File: src/rtl/memory_bus_arbiter.sv
// memory_bus_arbiter: shares one memory port between fetch and load/store,
// with fetch starvation protection and a bus timeout.
module memory_bus_arbiter #(
    parameter int X_LENGTH     = 32,
    parameter int MEMORY_WIDTH = 32,
    parameter int STARVE_LIMIT = 4,
    parameter int TIMEOUT      = 16
) (
    input  logic                      clk,
    input  logic                      rst_n,
    input  logic                      if_req,
    input  logic [X_LENGTH-1:0]       if_addr,
    output logic                      if_ready,
    output logic [MEMORY_WIDTH-1:0]   if_rdata,
    input  logic                      ls_req,
    input  logic                      ls_we,
    input  logic [X_LENGTH-1:0]       ls_addr,
    input  logic [MEMORY_WIDTH-1:0]   ls_wdata,
    input  logic [MEMORY_WIDTH/8-1:0] ls_wstrb,
    output logic                      ls_ready,
    output logic [MEMORY_WIDTH-1:0]   ls_rdata,
    output logic                      bus_error,
    output logic                      mem_req,
    output logic                      mem_we,
    output logic [X_LENGTH-1:0]       mem_addr,
    output logic [MEMORY_WIDTH-1:0]   mem_wdata,
    output logic [MEMORY_WIDTH/8-1:0] mem_wstrb,
    input  logic                      mem_ack,
    input  logic [MEMORY_WIDTH-1:0]   mem_rdata
);
    typedef enum logic [1:0] {IDLE, GRANT, DONE} state_t;

    state_t     state, state_next;
    logic       winner_ls;
    logic [3:0] starve_cnt;
    logic [7:0] tmo_cnt;
    logic       any_req, contested, pick_ls, timed_out, finish;

    always_comb begin
        any_req    = if_req || ls_req;
        contested  = if_req && ls_req;
        pick_ls    = ls_req && !(if_req && starve_cnt == 4'(STARVE_LIMIT));
        // an ack in the final allowed cycle wins over the timeout
        timed_out  = !mem_ack && tmo_cnt == 8'(TIMEOUT - 1);
        finish     = mem_ack || timed_out;
        state_next = state;
        case (state)
            IDLE:    state_next = any_req ? GRANT : IDLE;
            GRANT:   state_next = finish ? DONE : GRANT;
            DONE:    state_next = IDLE;
            default: state_next = IDLE;
        endcase
    end

    always_ff @(posedge clk or negedge rst_n) begin
        if (!rst_n) state <= IDLE;
        else        state <= state_next;
    end

    always_ff @(posedge clk or negedge rst_n) begin
        if (!rst_n) begin
            winner_ls  <= 1'b0;
            starve_cnt <= '0;
            tmo_cnt    <= '0;
            if_ready   <= 1'b0;
            ls_ready   <= 1'b0;
            bus_error  <= 1'b0;
            if_rdata   <= '0;
            ls_rdata   <= '0;
            mem_req    <= 1'b0;
            mem_we     <= 1'b0;
            mem_addr   <= '0;
            mem_wdata  <= '0;
            mem_wstrb  <= '0;
        end else begin
            if_ready  <= 1'b0;
            ls_ready  <= 1'b0;
            bus_error <= 1'b0;
            if (state == IDLE && any_req) begin
                winner_ls  <= pick_ls;
                mem_req    <= 1'b1;
                mem_we     <= pick_ls && ls_we;
                mem_addr   <= pick_ls ? ls_addr : if_addr;
                mem_wdata  <= pick_ls ? ls_wdata : '0;
                mem_wstrb  <= pick_ls ? ls_wstrb : '0;
                tmo_cnt    <= '0;
                // a contested ls win is only possible below the limit, so +1 never overflows it
                starve_cnt <= pick_ls ? starve_cnt + 4'(contested) : '0;
            end
            if (state == GRANT) begin
                if (finish) begin
                    mem_req   <= 1'b0;
                    if_ready  <= !winner_ls;
                    ls_ready  <= winner_ls;
                    bus_error <= timed_out;
                    if (!winner_ls)
                        if_rdata <= mem_ack ? mem_rdata : '0;
                    else if (!mem_we || timed_out)
                        ls_rdata <= mem_ack ? mem_rdata : '0;
                end else begin
                    tmo_cnt <= tmo_cnt + 8'd1;
                end
            end
        end
    end
endmodule

File: config.mk
export PLATFORM = ihp-sg13g2
export DESIGN_NAME = memory_bus_arbiter
export DESIGN_NICKNAME = d
export VERILOG_FILES = /design/src/rtl/memory_bus_arbiter.sv
export SDC_FILE = /design/constraint.sdc
export NUM_CORES = 1
export LEC_CHECK = 0
export ABC_AREA = 1
export BUFFER_PORTS_ARGS = -buffer_cell sg13g2_buf_2
export CORE_AREA = 35 35 322 211
export CTS_BUF_LIST = sg13g2_buf_4
export DETAILED_ROUTE_END_ITERATION = 10
export DIE_AREA = 0 0 357 246
export PLACE_DENSITY = 0.44
export SLEW_MARGIN = 20
export SYNTH_ARGS = -nofsm -noshare
export SYNTH_HDL_FRONTEND = slang
export SYNTH_SLANG_ARGS = --single-unit
File: constraint.sdc
create_clock -name clk -period 1.84 [get_ports clk]
set_input_delay 0.092 -clock clk [delete_from_list [all_inputs] [get_ports clk]]
set_output_delay 0.092 -clock clk [all_outputs]
set_load 0.02 [all_outputs]
==> After elaboration in Yosys (flattened, before gate mapping) <==
Cells that the tools add are included.
{ "op_classes": {"n_lt_le_gt_ge": 0, "n_eq_ne": 3, "reduce_logical": 16, "addsub": 2, "mul": 0, "div": 0, "bitwise": 1, "mux": 20, "shifts": 0} }
{ "ops": {"columns": ["op", "n"], "rows": [
  ["$mux W32", 3],
  ["$mux W8", 3],
  ["$mux W1", 10],
  ["$add A8 B1 Y8 const B", 1],
  ["$eq A8 B4 Y1 const B", 1],
  ["$mux W4", 2],
  ["$logic_and A1 B1 Y1", 6],
  ["$add A4 B1 Y4", 1],
  ["$eq A4 B3 Y1 const B", 1],
  ["$logic_not A1 Y1", 4],
  ["$pmux W2 S2", 1],
  ["$reduce_and A4 Y1", 1],
  ["$logic_or A1 B1 Y1", 3],
  ["$reduce_and A3 Y1", 1],
  ["$eq A2 B1 Y1 const B", 1],
  ["$logic_not A2 Y1", 1],
  ["$mux W2", 1],
  ["$not A1 Y1", 1]
]} }
{ "totals": {"latchBits": 0, "romBits": 0, "memories": 0, "ram_bits": 0, "regBits": 152, "input_bits": 138, "output_inout_bits": 137, "word_cells": 56} }

==> Logic depth before layout (Yosys ltp) <==
Gate-level depths: netlist (run 1).
{ "logic_depth": {"word_depth": 5, "ltp_mapped": 12} }

==> Least setup slack after synthesis (run 1) <==
OpenSTA, ideal clock, no wires.
{ "synth_timing": {"path_kind": "register to register", "start": "register tmo_cnt[0]", "end": "register if_rdata[10]", "arrival_ns": 0.967, "synth_period_minus_slack_ns": 1.089, "required_time_ns": 1.718, "setup_ns": 0.122, "setup_slack_ns": 0.751, "path_stages_with_launch": 11, "path_cell_list": "dfrbpq_1 > nand2_2 > nor3_2 > nand2_2 > a21oi_2 > buf_8 > nand2_2 > buf_4 > buf_4 > nand2_1 > o21ai_1"} }
{ "synth_between": {"elab_chain_len": 4} }
{ "synth_lines": {"columns": ["element", "line", "text"], "rows": [
  ["start, declared", "36", "logic [7:0] tmo_cnt;"],
  ["start signal, assigned", "101", "tmo_cnt <= tmo_cnt + 8'd1;"],
  ["$eq A8 B4 Y1", "44", "timed_out = !mem_ack && tmo_cnt == 8'(TIMEOUT - 1);"],
  ["$logic_and A1 B1 Y1", "44", null],
  ["$logic_or A1 B1 Y1", "45", "finish = mem_ack || timed_out;"],
  ["$reduce_and A3 Y1 (no line)", null, null],
  ["end signal, assigned", "97", "if_rdata <= mem_ack ? mem_rdata : '0;"],
  ["end, declared", "14", "output logic [MEMORY_WIDTH-1:0] if_rdata,"]
]} }
Every way passes these cells.
A chain may end at the register's enable or synchronous reset.

==> Final worst setup path (run 1) <==
{ "layout_timing": {"start": "input ls_req", "end": "register mem_addr[19]"} }
{ "layout_between": {"elab_chain_len": 2, "word_cells_on_any_way": 4, "classes_between": "mux: 1; reduce/logical: 3"} }
{ "layout_lines": {"columns": ["element", "line", "text"], "rows": [
  ["start, declared", "15", "input logic ls_req,"],
  ["$logic_and A1 B1 Y1 or $logic_or A1 B1 Y1 (tied branches)", "42, 40", null],
  ["$mux W32 or $logic_and A1 B1 Y1 (tied branches)", "83, 79", null],
  ["end signal, assigned", "83", "mem_addr <= pick_ls ? ls_addr : if_addr;"],
  ["end, declared", "25", "output logic [X_LENGTH-1:0] mem_addr,"]
]} }
Parallel ways exist; a longest one is shown, timed or not.

==> results of run 1 <==
## worst reg2reg max path: cells and delay by family, from the launching register on
family                 cells  stage delay [ns]
buffers and inverters      5             0.92
AND/OR/NAND/NOR            3             0.29
flip-flops                 1             0.19
AO/OA/AOI/OAI              1             0.12
## registers in the layout, summed over array words and instances (netlist names), 2 cells and up
| name | flops |
|---|---|
| ls_rdata | 32 |
| if_rdata | 32 |
| state | 2 |
| tmo_cnt | 8 |
| mem_wdata | 32 |
| mem_wstrb | 4 |
| starve_cnt | 4 |
| mem_addr | 32 |
## metrics by stage
stage / setup WS (ns) / utilization [%] / hold slack, ns
global placement: 0.3849 / 30.71 / 0.2614
finish: 0.1791 / 37.04 / 0.2316
CTS: 0.01712 / 36.95 / 0.1827
global route: 0.02788 / 37.04 / 0.1860
floorplan: 0.7514 / - / 0.1890
detailed placement: 0.3673 / 30.71 / 0.2629
## kinds of logic (layout without fill, tap and decap cells)
| logic type | count (synthesis) | count (layout) | synth area share, % |
|---|---|---|---|
| buffers and inverters | 133 | 661 | 7.945 |
| DFF | 152 | 152 | 61.06 |
| and+or+nand+nor | 384 | 384 | 24.74 |
| AOI/OAI and AO/OA | 83 | 83 | 6.249 |
## area by class of cell
| class | instances | area (µm²) |
|---|---|---|
| Timing Repair Buffer | 519 | 5601 |
| Multi-Input combinational cell | 467 | 3788 |
| Clock inverter | 8 | 43.55 |
| Fill cell | 3135 | 30690 |
| Clock buffer | 49 | 711.2 |
| Sequential cell | 152 | 7446 |
| Inverter | 85 | 464.5 |
## placed cells by master (no fill, tap or decap), drive strengths merged
master,netlist,final
nor2b,2,2
buf,48,428
a21oi,9,9
dfrbpq,152,152
nand3,41,41
nand3b,1,1
nand2,284,284
nor2,17,17
o21ai,73,73
nand2b,1,1
dlygate4sd3,0,140
a21o,1,1
nand4,32,32
and2,2,2
inv,85,93
nor3,4,4
## report_power, final
part | internal [mW] | switching (mW)
registers | 6.42 | 0.466
clock network | 0.985 | 0.874
logic | 1.95 | 2.51
total | 9.36 | 3.85
## routing by layer
metal   track usage, %  routed length (µm)  up-vias
Metal2           13.32               20770     2908
Metal1               -                   -     3542
Metal4         0.06614                 271        0
Metal5               0                   0        -
Metal3           9.887               18260       37
## path summary, 6_finish.rpt
check / to / slack [ns]
min in group asynchronous: ls_rdata[31] / 0.34
max in group asynchronous: if_rdata[29] / 0.80
setup reg to reg: mem_addr[19] / 0.20
setup / recovery: mem_addr[19] / 0.18
hold reg to reg: ls_rdata[24] / 0.28
hold / removal: mem_wdata[22] / 0.23
## repair_timing
item,in CTS,in global routing
hold endpoints to repair,137,0
setup endpoints to repair,0,21
hold buffers,140,0
gates resized for setup,0,5
setup buffers,0,4
==> impl_metrics.tcl, run 1 <==
set metrics [dict create \
    status "finished with violations" \
    violations "fanout limit" \
    irDropWorstVdd_mv 13.54 \
    core_area_mm2 0.04874 \
    crit_cells 12 \
    drc 0 \
    layout.nets 1412 \
    routed_wl_um 39300 \
    critical_path.cell_chain "dlygate4sd3_1 > buf_2 > nor2_1 > nor3_1 > inv_2 > buf_2 > a21oi_2 > buf_4 > buf_1 > nand2_1 > nand3_1 > dlygate4sd3_1" \
    clk_pin_slew_worst_paths_ns 0.04 \
    critPathSlowestCell "dlygate4sd3_1" \
    slew_headroom_pct 89.98 \
    grt_max_degree 17 \
    arrival_ns 1.93 \
    dieArea_mm2 0.08782 \
    p_leak_nw 2036 \
    yosysTopAreaCellShare_pct 61.06 \
    synth_ff_type "dfrbpq_1" \
    antenna_found_initial 0 \
    worstMarginPinSlew_ns 0.2511 \
    final_antenna_net_count 0 \
    cts_tree "done" \
    whs_path_depth 4 \
    wl_per_cell_um 30.70 \
    fin_cells 1280 \
    fin_skew_ns 0.01278 \
    layout-drive-gt1-share_pct 27.19 \
    avgSynthCellArea_um2 16.22 \
    die_y_um 246 \
    grt_pass1_wl_um 56240 \
    power.density_mw_per_mm2 731.4 \
    cts_max_path_buffers 3 \
    crit_start "ls_req" \
    numPortBuffers 274 \
    critPathBufInv 7 \
    grt_pass1_vias 7253 \
    period_share_pct 90.27 \
    vias_per_cell 5.068 \
    crit_path_start_kind "input port" \
    track_usage_pct 5.743 \
    clock_latency_ns 0.40 \
    gr-total-overflow 0 \
    crit_path_max_fanout 8 \
    hold_viol 0 \
    dp.cells 1079 \
    synth_fp_nets 890 \
    cts_buffers 49 \
    end_kind "flip-flop" \
    drt_iter0_drc 202 \
    place_congestion 0.5705 \
    finalPower_mw 13.21 \
    period_needed_ns 1.661 \
    n_tap_cell 0 \
    clkSinkCount 152 \
    clock-root-buffer "buf_4" \
    fp.dieW_um 357 \
    dp_hpwl_um 30870 \
    min_path_type "input port to flip-flop" \
    fanout_violations 1 \
    fmax_mhz 602.1 \
    postSynthCellCount 752 \
    seq_area_frac_synth_pct 61.06 \
    dr.pass1.iters 4 \
    yosys_warnings 1 \
    worstPathRequired_ns 2.11 \
    via_count 6487 \
    synthTopCellsByArea "dfrbpq_1 (61%), nand2_1 (17%), o21ai_1 (5.4%), inv_1 (3.7%), nand3_1 (3.1%)" \
    design_area_mm2 0.01806 \
    synth.cell_area_mm2 0.01219 \
    placed_cell_area_mm2 0.01497 \
    critical_path.top_delay_family "buffers and inverters" \
    rows 45 \
    crit_type "input port to flip-flop" \
    ys_types 22 \
    max_cap_violations 0 \
    io_pins 275 \
    yosys-top-cells-count "nand2_1 (281), dfrbpq_1 (152), inv_1 (84), o21ai_1 (73), nand3_1 (41)" \
    synth.most_common_cell "nand2_1" \
    initial_utilization_pct 25.02 \
    synth_largest_area_cell "dfrbpq_1" \
    setup_violations 0 \
    drv_slew 0 \
    tns_ns 0 \
    diodes 0 \
    worstRegToRegCells 9 \
    cp_slowest_stage_delay_ns 0.37 \
    area_growth_pct 48.06 \
    hold_start "ls_wdata[22]" \
    grt_setup_unrepaired "no" \
    r2r-start "state[1]" \
    synth_seq_cells 152 \
    htree_levels 5 \
]
No activity file was read; power rests on OpenSTA's default activity.
==> run 2, diff against run 1 <==
--- a/config.mk
+++ b/config.mk
@@ -6,12 +6,12 @@
 export NUM_CORES = 1
 export LEC_CHECK = 0
 export ABC_AREA = 1
-export BUFFER_PORTS_ARGS = -buffer_cell sg13g2_buf_2
-export CORE_AREA = 35 35 322 211
+export CORE_AREA = 35 35 269 249
 export CTS_BUF_LIST = sg13g2_buf_4
 export DETAILED_ROUTE_END_ITERATION = 10
-export DIE_AREA = 0 0 357 246
-export PLACE_DENSITY = 0.44
+export DIE_AREA = 0 0 304 284
+export DONT_BUFFER_PORTS = 1
+export PLACE_DENSITY = 0.38
 export SLEW_MARGIN = 20
 export SYNTH_ARGS = -nofsm -noshare
 export SYNTH_HDL_FRONTEND = slang
==> run 2 against run 1 <==
  * The flow finishes with violations (hold timing, fanout limit)
  * Design area decreased by 12%
  * Flip-flop and latch count unchanged
  * Combinational power decreased by 48%
  * First-iteration DRC count decreased by 5.4%
  * Register-to-register slack about the same
  * Sequential share of layout area increased by 5.8 points
  * Largest cell class unchanged
==> impl_metrics.tcl, run 2 (synthesized netlist as in run 1, its figures left out) <==
set metrics [dict create \
    status "finished with violations" \
    violations "hold timing, fanout limit" \
    arrival_ns 1.90 \
    clock_latency_ns 0.38 \
    slew_headroom_pct 84.96 \
    crit_path_max_fanout 8 \
    tns_ns 0 \
    fp.dieW_um 304 \
    drt_iter0_drc 191 \
    worstMarginPinSlew_ns 0.3771 \
    die_y_um 284 \
    grt_max_degree 153 \
    via_count 5650 \
    holdWs_ns -0.1307 \
    place_ws_ns 0.2733 \
    dieArea_mm2 0.08634 \
    crit_path_start_kind "flip-flop" \
    dr.pass1.iters 4 \
    final_antenna_net_count 0 \
    p_leak_nw 2140 \
    track_usage_pct 5.451 \
    initial_utilization_pct 25.09 \
    max_cap_violations 0 \
    io_pins 275 \
    cts_max_path_buffers 3 \
    end_kind "flip-flop" \
    routed_wl_um 36920 \
    layout-drive-gt1-share_pct 6.593 \
    rows 55 \
    worstPathRequired_ns 2.10 \
    post-route-util_pct 32.54 \
    layout_commonest_cell "nand2_1" \
    core_area_mm2 0.04860 \
    gr-total-overflow 0 \
    grt_pass1_vias 6157 \
    irDropWorstVdd_mv 14.89 \
    finalPower_mw 12.27 \
    numPortBuffers 0 \
    layout_common_cells "nand2_1 (281), dlygate4sd3_1 (173), dfrbpq_1 (152)" \
    drc 0 \
    power.density_mw_per_mm2 776.1 \
    clock-root-buffer "buf_4" \
    cts_buffers 49 \
    clkSinkCount 152 \
    drv_slew 0 \
    r2r-start "state[1]" \
    layout.nets 1133 \
    period_share_pct 88.86 \
    min_path_type "input port to async pin" \
    cts_tree "done" \
    fin_skew_ns 0.01133 \
    fin_ws_ns 0.2050 \
    wl_per_cell_um 36.88 \
    n_tap_cell 0 \
    fmax_mhz 611.6 \
    hold_viol 76 \
    crit_type "flip-flop to flip-flop" \
    antenna_found_initial 1 \
    clk_pin_slew_worst_paths_ns 0.05 \
    dp_hpwl_um 27410 \
    period_needed_ns 1.635 \
    vias_per_cell 5.644 \
    area_growth_pct 29.70 \
    setup_violations 0 \
    grt_setup_unrepaired "no" \
    diodes 0 \
    fanout_violations 2 \
    grt_pass1_wl_um 51750 \
    htree_levels 5 \
    place_congestion 0.5712 \
    crit_start "state[1]" \
]
[run 2: final timing paths]
path                                end  slack [ns]  cells past startpoint
setup / recovery           mem_addr[10]        0.21                      9
hold / removal             mem_addr[17]       -0.13                      0
setup reg to reg           mem_addr[10]        0.21                      9
hold reg to reg              tmo_cnt[7]        0.31                      2
max in group asynchronous   ls_rdata[0]        1.18                      2
min in group clk             tmo_cnt[4]        0.02                      5
[run 2: per-stage QoR]
stage	std cells	instance area, µm²
final	1001	15820
after global routing	1001	15820
after CTS	993	15650
after detailed placement	770	12180
after global placement	770	12180
after floorplan	752	12190
[run 2: final cells by class]
class / instances / area [µm²]
fillers: 3212 / 32780
inverters: 85 / 464.5
multi-input cells: 467 / 3785
clock buffers: 49 / 711.2
clock inverters: 8 / 43.55
repair buffers: 240 / 3366
flip-flops and latches: 152 / 7446
[run 2: per-layer routing]
metal   wire length (µm)  vias to the layer above  GRT usage, %
Metal5                 0                        -             0
Metal4               223                        0             0
Metal3             16860                       41         8.944
Metal2             19840                     2618         13.26
Metal1                 -                     2991             -
[run 2: repair_timing]
action,4_1_cts,5_1_grt
hold endpoints to repair,193,79
setup buffers,0,0
gates resized for setup,0,3
endpoints found under the setup margin,0,15
hold buffers,166,8
[run 2: power by group]
group          internal, mW  switching [mW]  total, mW
Combinational          1.22            1.12       2.33
Sequential             6.44            1.61       8.05
Clock                 0.987           0.908       1.90
Total                  8.64            3.63       12.3
[run 2: critical path, cell delays in order (launching register included)]
cell           delay, ns
dfrbpq_1            0.20
nor3_1              0.16
inv_2               0.13
nor2_1              0.10
buf_2               0.14
buf_1               0.16
buf_1               0.14
nand2_1             0.08
nand3_1             0.05
dlygate4sd3_1       0.36
==> run 3, diff against run 2 <==
--- a/config.mk
+++ b/config.mk
@@ -12,7 +12,6 @@
 export DIE_AREA = 0 0 304 284
 export DONT_BUFFER_PORTS = 1
 export PLACE_DENSITY = 0.38
-export SLEW_MARGIN = 20
 export SYNTH_ARGS = -nofsm -noshare
 export SYNTH_HDL_FRONTEND = slang
 export SYNTH_SLANG_ARGS = --single-unit
==> constraint.sdc (replaced) <==
create_clock -name clk -period 1.84 [get_ports clk]
set_input_delay 0.184 -clock clk [delete_from_list [all_inputs] [get_ports clk]]
set_output_delay 0.184 -clock clk [all_outputs]
set_load 0.02 [all_outputs]
==> run 3 against run 2 <==
  * The run still ends with hold timing, fanout limit unresolved
  * Power shrank 1.3%
  * Core utilization shrank 0.19 points
  * Flip-flop and latch count is the same
  * Count of clock-buffer cells in the layout is the same
  * Global-route usage grew 0.080 points
  * Non-clock buffer count shrank 5
  * Via count shrank 0.58%
  * Design area shrank 0.57%
  * Critical endpoint is now mem_addr[21]
==> impl_metrics.tcl, run 3 (synthesized netlist as in run 1, its figures left out) <==
set metrics [dict create \
    status "finished with violations" \
    violations "hold timing, fanout limit" \
    grt_max_degree 152 \
    post-route-util_pct 32.36 \
    cts_max_path_buffers 3 \
    n_tap_cell 0 \
    wl_metal4_um 276 \
    io_pins 275 \
    via_count 5617 \
    place_congestion 0.5739 \
    critical_path.top_delay_family "buffers and inverters" \
    final_antenna_net_count 0 \
    min_path_type "input port to async pin" \
    layout.nets 1128 \
    track_usage_pct 5.532 \
    clock-root-buffer "buf_4" \
    critPathSlowestCell "dlygate4sd3_1" \
    metal2Wirelength_um 20380 \
    crit_start "state[1]" \
    clk_pin_slew_worst_paths_ns 0.04 \
    crit_path_start_kind "flip-flop" \
    worstPathRequired_ns 2.11 \
    setup_violations 0 \
    htree_levels 5 \
    end_kind "flip-flop" \
    critical_path.cell_chain "nor3_1 > inv_2 > a21oi_1 > buf_4 > nand2_1 > nand3_1 > dlygate4sd3_1" \
    cts_buffers 49 \
    drv_slew 0 \
    arrival_ns 1.91 \
    diodes 0 \
    power.density_mw_per_mm2 770.8 \
    p_leak_nw 2147 \
    fin_skew_ns 0.008447 \
    area_growth_pct 28.95 \
    cp_slowest_stage_delay_ns 0.39 \
    rrSetupSlack_ns 0.20 \
    clkSinkCount 152 \
    clock_latency_ns 0.39 \
    r2r-start "state[1]" \
    antenna_found_initial 0 \
    layout-drive-gt1-share_pct 6.627 \
    crit_path_max_fanout 8 \
    routed_wl_um 37260 \
    fillCellCount 3178 \
    crit_cells 7 \
    critPathBufInv 3 \
    dp.cells 770 \
    fanout_violations 2 \
    vias_per_cell 5.640 \
    grt_setup_unrepaired "no" \
    drc 0 \
    worstRegToRegCells 7 \
    wl_metal3_um 16600 \
    worstMarginPinSlew_ns 0.3788 \
    holdWs_ns -0.05835 \
    layout_commonest_cell "nand2_1" \
    cts_tree "done" \
    wl_per_cell_um 37.41 \
    rows 55 \
    hold_viol 64 \
    max_cap_violations 0 \
    crit_type "flip-flop to flip-flop" \
    tns_ns 0 \
    gr-total-overflow 0 \
    numPortBuffers 0 \
    layout_common_cells "nand2_1 (281), dlygate4sd3_1 (169), dfrbpq_1 (152)" \
    slew_headroom_pct 84.89 \
    period_needed_ns 1.636 \
    grt_pass1_wl_um 52320 \
    core_area_mm2 0.04860 \
    dr.pass1.iters 4 \
    initial_utilization_pct 25.09 \
    dp_hpwl_um 27090 \
    fp.dieW_um 304 \
    fin_cells 996 \
    irDropWorstVdd_mv 12.43 \
    grt_pass1_vias 6133 \
    die_y_um 284 \
    dieArea_mm2 0.08634 \
    period_share_pct 88.93 \
    drt_iter0_drc 191 \
    finalPower_mw 12.12 \
    fmax_mhz 611.1 \
]
-- run 3: changes by cell type in the layout (fill, tap and decap cells not counted), sizes merged --
cell,change
dlygate4sd3,-4
buf,-1
-- run 3: timing repair --
action,CTS,global route
setup buffers,0,0
gates resized for setup,0,1
endpoints found under the setup margin,0,9
hold endpoints to repair,136,11
hold buffers,166,3
-- run 3: path summary, 6_finish.rpt --
check,to
hold / removal,ls_rdata[9]
max in group asynchronous,if_rdata[14]
min in group clk,ls_rdata[16]
setup reg to reg,mem_addr[21]
hold reg to reg,tmo_cnt[7]
setup / recovery,mem_addr[21]
-- run 3: final cells by class --
cell class / instances / area [µm²] / share of cell area, %
sequential: 152 / 7446 / 47.35
multi-input combinational: 467 / 3783 / 24.06
timing repair buffer: 235 / 3277 / 20.84
clock buffer: 49 / 711.2 / 4.523
inverter: 85 / 464.5 / 2.954
clock inverter: 8 / 43.55 / 0.2769
-- run 3: routing by layer --
layer	share of wire (%)	global-route usage, %	up-vias
Metal3	45	8.800	42
Metal2	55	13.80	2597
Metal4	0.74	0	0
Metal1	-	-	2978
Metal5	0	0	-
-- run 3: power breakdown --
group | switching, mW | internal [mW] | total (mW)
Clock | 0.912 | 0.987 | 1.90
Combinational | 1.10 | 1.09 | 2.19
Sequential | 1.60 | 6.44 | 8.03
Total | 3.60 | 8.51 | 12.1
-- run 3: metrics by stage --
stage / instance area (µm²) / setup slack (ns) / hold slack (ns)
after CTS: 15670 / 0.02984 / 0.009507
after global placement: 12210 / 0.3255 / 0.2858
after floorplan: 12190 / 0.7383 / 0.2701
after global routing: 15730 / 0.005610 / 0.001972
final: 15730 / 0.2037 / -0.05835
after detailed placement: 12210 / 0.3070 / 0.2896
-- run 3: worst register-to-register path, stage delays in order (launching register included) --
cell	delay [ns]
dfrbpq_1	0.20
nor3_1	0.15
inv_2	0.12
a21oi_1	0.34
buf_4	0.22
nand2_1	0.05
nand3_1	0.05
dlygate4sd3_1	0.39
